[src/rtl/psum_adder_node_pkg.sv]
// Shared packet-field offsets, type codes, PE/adder addresses and the PE source decode
// used by the psum adder node.
package psum_adder_node_pkg;

  localparam int SRC_LSB  = 60;
  localparam int DST_LSB  = 56;
  localparam int TYPE_LSB = 54;
  localparam int IDX_LSB  = 17;
  localparam int FLAG_BIT = 16;
  localparam int IDX_W    = 5;

  typedef enum logic [1:0] {
    PKT_IFMAP  = 2'b00,
    PKT_FILTER = 2'b01,
    PKT_PSUM   = 2'b10,
    PKT_RESULT = 2'b11
  } pktType_e;

  localparam logic [3:0] PE0_ADDR    = 4'b0000;
  localparam logic [3:0] PE1_ADDR    = 4'b0001;
  localparam logic [3:0] PE2_ADDR    = 4'b0010;
  localparam logic [3:0] PE3_ADDR    = 4'b0011;
  localparam logic [3:0] PE4_ADDR    = 4'b1001;
  localparam logic [3:0] ADDER_ADDR  = 4'b0100;
  localparam logic [3:0] NEURON_ADDR = 4'b1111;

  typedef struct packed {
    logic       valid;
    logic [2:0] idx;
  } srcDec_t;

  function automatic srcDec_t decodeSrc(input logic [3:0] src);
    srcDec_t d;
    d.valid = 1'b1;
    d.idx   = 3'd0;
    case (src)
      PE0_ADDR: d.idx = 3'd0;
      PE1_ADDR: d.idx = 3'd1;
      PE2_ADDR: d.idx = 3'd2;
      PE3_ADDR: d.idx = 3'd3;
      PE4_ADDR: d.idx = 3'd4;
      default:  d.valid = 1'b0;
    endcase
    return d;
  endfunction

endpackage

[src/rtl/psum_adder_node_if.sv]
// Inbound psum and outbound result packet handshakes of the psum adder node.
interface psum_adder_node_if #(
  parameter int PACKET_WIDTH = 64
);

  logic                    in_valid;
  logic                    in_ready;
  logic [PACKET_WIDTH-1:0] in_data;
  logic                    out_valid;
  logic                    out_ready;
  logic [PACKET_WIDTH-1:0] out_data;
  logic                    err_drop;

  modport master (
    output in_valid, in_data, out_ready,
    input  in_ready, out_valid, out_data, err_drop
  );

  modport slave (
    input  in_valid, in_data, out_ready,
    output in_ready, out_valid, out_data, err_drop
  );

endinterface

[src/rtl/psum_window_entry.sv]
// One accumulation-window entry: running psum total plus the mask of sources that
// have contributed to it.
module psum_window_entry
  import psum_adder_node_pkg::*;
#(
  parameter int PSUM_WIDTH = 13,
  parameter int SUM_WIDTH  = 16,
  parameter int NUM_SRC    = 5
) (
  input  logic                  clk,
  input  logic                  rst_n,
  input  logic                  add,
  input  logic [PSUM_WIDTH-1:0] addVal,
  input  logic [NUM_SRC-1:0]    addMask,
  input  logic                  clear,
  output logic [SUM_WIDTH-1:0]  sum,
  output logic                  complete
);

  logic [NUM_SRC-1:0] mask;

  always_ff @(posedge clk or negedge rst_n) begin
    if (!rst_n) begin
      sum  <= '0;
      mask <= '0;
    end else if (clear) begin
      sum  <= '0;
      mask <= '0;
    end else if (add) begin
      sum  <= sum + SUM_WIDTH'(addVal);
      mask <= mask | addMask;
    end
  end

  assign complete = &mask;

endmodule

[src/rtl/psum_adder_node.sv]
// Sums the five row psums of each output position and emits results in output order.
// Build option: PSUM_ADDER_SPIKE_EN sets result bit16 when the sum reaches THRESHOLD.
module psum_adder_node
  import psum_adder_node_pkg::*;
#(
  parameter int                    PACKET_WIDTH    = 64,
  parameter int                    ADDR_WIDTH      = 4,
  parameter int                    PSUM_WIDTH      = 13,
  parameter int                    SUM_WIDTH       = 16,
  parameter int                    NUM_SRC         = 5,
  parameter int                    OUTPUTS_PER_ROW = 21,
  parameter int                    DEPTH           = 4,
  parameter logic [ADDR_WIDTH-1:0] NODE_ADDR       = ADDER_ADDR,
  parameter logic [ADDR_WIDTH-1:0] DEST_ADDR       = NEURON_ADDR,
  parameter logic [15:0]           THRESHOLD       = 16'd64
) (
  input logic               clk,
  input logic               rst_n,
  psum_adder_node_if.slave  bus
);

  localparam int PTR_W = $clog2(DEPTH);
  localparam int CNT_W = $clog2(DEPTH + 1);

`ifdef PSUM_ADDER_SPIKE_EN
  localparam bit SPIKE_EN = 1'b1;
`else
  localparam bit SPIKE_EN = 1'b0;
`endif

  srcDec_t            dec;
  logic               pktOk;
  logic               readyEn;
  logic               accept;
  logic               dropHit;
  logic               retire;
  logic [CNT_W-1:0]   leadCnt [NUM_SRC];
  logic [CNT_W-1:0]   leadSel;
  logic [NUM_SRC-1:0] incVec;
  logic [NUM_SRC-1:0] srcHot;
  logic [PTR_W-1:0]   headPtr;
  logic [PTR_W-1:0]   slot;
  logic [IDX_W-1:0]   outIdx;
  logic [DEPTH-1:0]   addVec;
  logic [DEPTH-1:0]   clrVec;
  logic [DEPTH-1:0]   entComplete;
  logic [SUM_WIDTH-1:0]    entSum [DEPTH];
  logic [SUM_WIDTH-1:0]    headSum;
  logic                    headComplete;
  logic [PACKET_WIDTH-1:0] resultPkt;
  logic                    outValidQ;
  logic [PACKET_WIDTH-1:0] outDataQ;
  logic                    errDropQ;
  logic                    unusedPayload;

  assign dec   = decodeSrc(bus.in_data[SRC_LSB +: 4]);
  assign pktOk = dec.valid
               && (bus.in_data[TYPE_LSB +: 2] == PKT_PSUM)
               && (bus.in_data[DST_LSB +: ADDR_WIDTH] == NODE_ADDR);
  assign leadSel = leadCnt[dec.idx];
  assign unusedPayload = ^bus.in_data[TYPE_LSB-1:PSUM_WIDTH];

  // Ready depends only on the packet header and window occupancy, never on in_valid.
  assign bus.in_ready = readyEn && (!pktOk || (leadSel < CNT_W'(DEPTH)));
  assign accept       = bus.in_valid && bus.in_ready && pktOk;
  assign dropHit      = bus.in_valid && bus.in_ready && !pktOk;

  assign slot         = headPtr + leadSel[PTR_W-1:0];
  assign srcHot       = NUM_SRC'(1) << dec.idx;
  assign headSum      = entSum[headPtr];
  assign headComplete = entComplete[headPtr];
  assign retire       = headComplete && (!outValidQ || bus.out_ready);

  always_comb begin
    addVec = '0;
    clrVec = '0;
    incVec = '0;
    for (int e = 0; e < DEPTH; e++) begin
      addVec[e] = accept && (slot == PTR_W'(e));
      clrVec[e] = retire && (headPtr == PTR_W'(e));
    end
    for (int k = 0; k < NUM_SRC; k++) begin
      incVec[k] = accept && (dec.idx == 3'(k));
    end
  end

  for (genvar e = 0; e < DEPTH; e++) begin : gEntry
    psum_window_entry #(
      .PSUM_WIDTH (PSUM_WIDTH),
      .SUM_WIDTH  (SUM_WIDTH),
      .NUM_SRC    (NUM_SRC)
    ) u_entry (
      .clk      (clk),
      .rst_n    (rst_n),
      .add      (addVec[e]),
      .addVal   (bus.in_data[PSUM_WIDTH-1:0]),
      .addMask  (srcHot),
      .clear    (clrVec[e]),
      .sum      (entSum[e]),
      .complete (entComplete[e])
    );
  end

  always_comb begin
    resultPkt                      = '0;
    resultPkt[SRC_LSB +: ADDR_WIDTH] = NODE_ADDR;
    resultPkt[DST_LSB +: ADDR_WIDTH] = DEST_ADDR;
    resultPkt[TYPE_LSB +: 2]       = PKT_RESULT;
    resultPkt[IDX_LSB +: IDX_W]    = outIdx;
    resultPkt[FLAG_BIT]            = SPIKE_EN && (headSum >= SUM_WIDTH'(THRESHOLD));
    resultPkt[0 +: 16]             = 16'(headSum);
  end

  // A simultaneous accept and retire for the same source leaves its lead unchanged.
  always_ff @(posedge clk or negedge rst_n) begin
    if (!rst_n) begin
      for (int k = 0; k < NUM_SRC; k++) leadCnt[k] <= '0;
    end else begin
      for (int k = 0; k < NUM_SRC; k++) begin
        if (incVec[k] && !retire)      leadCnt[k] <= leadCnt[k] + CNT_W'(1);
        else if (!incVec[k] && retire) leadCnt[k] <= leadCnt[k] - CNT_W'(1);
      end
    end
  end

  always_ff @(posedge clk or negedge rst_n) begin
    if (!rst_n) begin
      readyEn   <= 1'b0;
      headPtr   <= '0;
      outIdx    <= '0;
      outValidQ <= 1'b0;
      outDataQ  <= '0;
      errDropQ  <= 1'b0;
    end else begin
      readyEn  <= 1'b1;
      errDropQ <= dropHit;
      if (retire) begin
        headPtr   <= headPtr + PTR_W'(1);
        outIdx    <= (outIdx == IDX_W'(OUTPUTS_PER_ROW - 1)) ? '0 : outIdx + IDX_W'(1);
        outValidQ <= 1'b1;
        outDataQ  <= resultPkt;
      end else if (bus.out_ready) begin
        outValidQ <= 1'b0;
      end
    end
  end

  assign bus.out_valid = outValidQ;
  assign bus.out_data  = outDataQ;
  assign bus.err_drop  = errDropQ;

endmodule

[src/flat_wrapper.sv]
// flat-port wrapper written by rule: the top's interface ports become plain ports
module psum_adder_node_flat import psum_adder_node_pkg::*;
#(
  parameter int                    PACKET_WIDTH    = 64,
  parameter int                    ADDR_WIDTH      = 4,
  parameter int                    PSUM_WIDTH      = 13,
  parameter int                    SUM_WIDTH       = 16,
  parameter int                    NUM_SRC         = 5,
  parameter int                    OUTPUTS_PER_ROW = 21,
  parameter int                    DEPTH           = 4,
  parameter logic [ADDR_WIDTH-1:0] NODE_ADDR       = ADDER_ADDR,
  parameter logic [ADDR_WIDTH-1:0] DEST_ADDR       = NEURON_ADDR,
  parameter logic [15:0]           THRESHOLD       = 16'd64
)
  (clk, rst_n, bus_in_valid, bus_in_data, bus_out_ready, bus_in_ready, bus_out_valid, bus_out_data, bus_err_drop);
  psum_adder_node_if #(.PACKET_WIDTH(PACKET_WIDTH)) bus_i ();
  input logic clk;
  input logic rst_n;
  input wire logic [$bits(bus_i.in_valid)-1:0] bus_in_valid;
  input wire logic [$bits(bus_i.in_data)-1:0] bus_in_data;
  input wire logic [$bits(bus_i.out_ready)-1:0] bus_out_ready;
  output wire logic [$bits(bus_i.in_ready)-1:0] bus_in_ready;
  output wire logic [$bits(bus_i.out_valid)-1:0] bus_out_valid;
  output wire logic [$bits(bus_i.out_data)-1:0] bus_out_data;
  output wire logic [$bits(bus_i.err_drop)-1:0] bus_err_drop;
  assign bus_i.in_valid = bus_in_valid;
  assign bus_i.in_data = bus_in_data;
  assign bus_i.out_ready = bus_out_ready;
  assign bus_in_ready = bus_i.in_ready;
  assign bus_out_valid = bus_i.out_valid;
  assign bus_out_data = bus_i.out_data;
  assign bus_err_drop = bus_i.err_drop;
  psum_adder_node #(.PACKET_WIDTH(PACKET_WIDTH), .ADDR_WIDTH(ADDR_WIDTH), .PSUM_WIDTH(PSUM_WIDTH), .SUM_WIDTH(SUM_WIDTH), .NUM_SRC(NUM_SRC), .OUTPUTS_PER_ROW(OUTPUTS_PER_ROW), .DEPTH(DEPTH), .NODE_ADDR(NODE_ADDR), .DEST_ADDR(DEST_ADDR), .THRESHOLD(THRESHOLD)) u_core (.clk(clk), .rst_n(rst_n), .bus(bus_i));
endmodule
[config.mk]
export PLATFORM = ihp-sg13g2
export DESIGN_NAME = psum_adder_node_flat
export DESIGN_NICKNAME = d
export VERILOG_FILES = /design/src/rtl/psum_adder_node_pkg.sv /design/src/rtl/psum_adder_node_if.sv /design/src/rtl/psum_window_entry.sv /design/src/rtl/psum_adder_node.sv /design/src/flat_wrapper.sv
export SDC_FILE = /design/constraint.sdc
export NUM_CORES = 1
export LEC_CHECK = 0
export ABC_AREA = 1
export BUFFER_PORTS_ARGS = -buffer_cell sg13g2_buf_2
export CAP_MARGIN = 30
export CORE_ASPECT_RATIO = 0.9
export CORE_MARGIN = 25
export CORE_UTILIZATION = 53
export DETAILED_ROUTE_END_ITERATION = 10
export PLACE_DENSITY_LB_ADDON = 0.2
export SETUP_SLACK_MARGIN = 0.15
export SLEW_MARGIN = 20
export SYNTH_ARGS = -nofsm -noshare
export SYNTH_HDL_FRONTEND = slang
export SYNTH_SLANG_ARGS = --single-unit
[constraint.sdc]
create_clock -name clk -period 1.9 [get_ports clk]
set_clock_uncertainty 0.1 [all_clocks]
set_input_delay 0.38 -clock clk [delete_from_list [all_inputs] [get_ports clk]]
set_output_delay 0.38 -clock clk [all_outputs]
set_load 0.05 [all_outputs]
==> qor.txt <==
GP Congestion - 0.543
total global-route track usage - 9.85%
max-fanout violation count - 1
crit end category - flip-flop
crit path DAT - 2.20 ns
largest net degree at the start of global routing - 17
Detailed Route Iter0 Violations - 510
Yosys reg bits - 131
nets@finish - 1605
share of cells above drive strength 1 - 22.2%
routed vias - 8585
Min-Delay Path Class - primary input to flip-flop
Clock Tree Buf Depth - 3
number of global-route vias before repair - 8321
DRC violation count after routing - 0
tap cell count - 0
CORE AREA - 0.0272 mm²
# setup viols final - 11
Synth Area per Inst - 13.5 µm²
sequential cell area fraction in the yosys report - 43.4%
leakage power figure - 605 nW
Initial Util - 54.3%
Final Hold Vio Count - 0
first-pass GRT wire length - 54.1 mm
final worst path period need - 2.06 ns
worst-path maximum fanout - 2
Hold Slack - 0.0693 ns
total gr overflow - 0
unrepaired setup endpoints after global routing - yes
min setup slack post-route - -0.160 ns
Die X - 226 µm
CTS tree - done
port bufs - 57
Post-DP HPWL - 24.8 mm
Placed Cells incl. Taps - 1311
fillers - 1184
crit share post-route - 108%
P&R area growth vs syn - 36.9%
die height - 209 µm
startpoint types - flip-flop
Critical Path Max Stage Delay - 0.19 ns
max frequency - 485 MHz
wire per inst - 23.3 µm
Sink Count - 131
Seq. cell area - 0.00643 mm²
failing checks - max-fanout violations, negative setup slack
Synth cell types - 33
data required time at the worst endpoint - 2.04 ns
IO Count - 135
Most Frequent Cell on Critical Path - buf_1
PwrDens - 375 mW/mm²
full die area - 0.0471 mm²
Slowest-stage cell, CP - dfrbpq_2
critical path cell sequence - nand2_2 -> buf_1 -> buf_1 -> buf_1 -> buf_1 -> buf_1 -> buf_1 -> buf_1 -> buf_1 -> buf_1 -> buf_1 -> buf_1 -> buf_1 -> buf_2 -> buf_2 -> buf_2 -> buf_1 -> buf_1 -> buf_1 -> buf_1 -> buf_1 -> buf_2 -> xor2_1 -> o21ai_1
status - complete, but fails checks
Post-Synthesis Cells - 1092
TritonRoute pass-1 iters - 5
Final Slew Violations - 0
commonest non-fill, non-tap cell in the layout - buf_1
Root Driver - buf_8
fin util - 74.4%
latest clock arrival within the worst-skew pair - 0.38 ns
Routed WL - 35.8 mm
max cap viols - 0
maximum vdd ir drop - 15000 µV
Post-Syn Area - 0.0148 mm²
Most used DFF post-synth - dfrbpq_1
final cell count without fillers - 1538
initial antenna violation count - 0
Row Count - 41
Final ANT Viol Nets - 0
worst slew pin tran - 0.262 ns
multi-input logic area - 0.00726 mm²
Ys Warns - 1
most frequent cells in the layout - buf_1 (306), nand2_1 (184), dfrbpq_1 (122), inv_1 (111), o21ai_1 (107)
Slew headroom - 89.6%
Clk pin slew, worst setup/hold paths - 0.03 ns
H-tree depth - 5
diode count - 0
worst setup path class - flip-flop to flip-flop
Vias/cell - 5.58
CTS buffer count - 49
## worst max-delay path, delay by kind of cell (launching register included)
kind,cells,cell delay [ns]
xor+xnor,1,0.10
buf+inv,21,1.38
compound gates,1,0.10
flops,1,0.19
simple gates,1,0.06
## registers in the layout (all words and copies together) (netlist names)
signal,cells
u_core.bus.err_drop,1
u_core.bus.out_data,22
u_core.bus.out_valid,1
u_core.gEntry.u_entry.mask,20
u_core.gEntry.u_entry.sum,64
u_core.headPtr,2
u_core.leadCnt,15
u_core.outIdx,5
u_core.readyEn,1
## where the power goes
group          total (mW)  switching [mW]  internal (mW)
registers            3.68         0.00877           3.67
logic               0.368           0.249          0.119
clock network        3.54            1.04           2.50
## synth_stat cells, types with 2 or more instances
cell / n / area (µm²)
nand2b_1: 22 / 200
and3_1: 3 / 38.1
dfrbpq_1: 131 / 6420
a22oi_1: 32 / 347
nand3b_1: 15 / 191
nand2_2: 37 / 403
nor2_2: 12 / 131
nand2_1: 220 / 1600
and2_1: 11 / 99.8
inv_1: 113 / 615
nand4_1: 5 / 54.4
a21o_1: 9 / 114
buf_8: 2 / 47.2
nor4_1: 6 / 65.3
inv_2: 15 / 109
a21oi_1: 69 / 626
buf_1: 54 / 392
xnor2_1: 33 / 479
buf_4: 10 / 145
nor2b_1: 13 / 118
nand3_1: 53 / 481
nor2_1: 69 / 501
buf_2: 12 / 109
nor3_1: 6 / 54.4
o21ai_1: 107 / 971
xor2_1: 26 / 377
## path summary, 6_finish.rpt
kind | from | endpoint | slack (ns) | cells past startpoint
min in group asynchronous | rst_n | u_core.outIdx[1] | 0.16 | 1
hold / removal | bus_in_valid | u_core.bus.err_drop | 0.07 | 3
setup reg to reg | u_core.gEntry[0].u_entry.sum[0] | u_core.gEntry[0].u_entry.sum[1] | -0.16 | 24
max in group asynchronous | rst_n | u_core.bus.out_data[1] | 0.98 | 4
hold reg to reg | u_core.gEntry[2].u_entry.mask[0] | u_core.gEntry[2].u_entry.mask[0] | 0.18 | 2
setup / recovery | u_core.gEntry[0].u_entry.sum[0] | u_core.gEntry[0].u_entry.sum[1] | -0.16 | 24
## repair_timing
action,4_1_cts,5_1_grt
setup buffers,122,53
resized for setup,59,107
hold buffers,0,0
pin swaps,47,70
endpoints found under the setup margin,86,101
## routing by layer
layer | up-vias | track usage (%) | wire [µm]
Metal2 | 3831 | 24.1 | 18100
Metal4 | 6 | 0.276 | 1810
Metal1 | 4456 | - | -
Metal3 | 292 | 16.0 | 15900
Metal5 | - | 0 | 41
## logic make-up (layout without fill, tap and decap cells)
group | after synthesis | in the layout | synth area share, %
mux | 1 | 1 | 0.123
other cells | 2 | 37 | 0.0981
flops | 131 | 131 | 43.4
simple gates | 473 | 473 | 26.6
compound gates | 218 | 218 | 14.0
xor+xnor | 59 | 59 | 5.79
buf+inv | 208 | 619 | 9.96
## stage by stage
step                      power (mW)  instance area (µm²)  setup WS [ns]  setup TNS (ns)
after detailed placement        4.03                16600         -0.359          -24.94
after CTS                       7.58                19200        -0.0114         -0.0114
after floorplan                 3.94                15200         -0.208           -5.77
after global routing            7.78                20300         -0.308           -3.99
final                           7.59                20300         -0.160          -0.720
after global placement          4.02                16600         -0.317          -21.54
## cell type report
class / count / share of cell area [%]
multi-input cells: 751 / 35.8
flip-flops and latches: 131 / 31.8
repair buffers: 438 / 19.4
clock buffers: 49 / 7.43
inverters: 129 / 4.12
tie cells: 37 / 1.33
clock inverters: 3 / 0.0806
No activity file was read; power rests on OpenSTA's default activity.
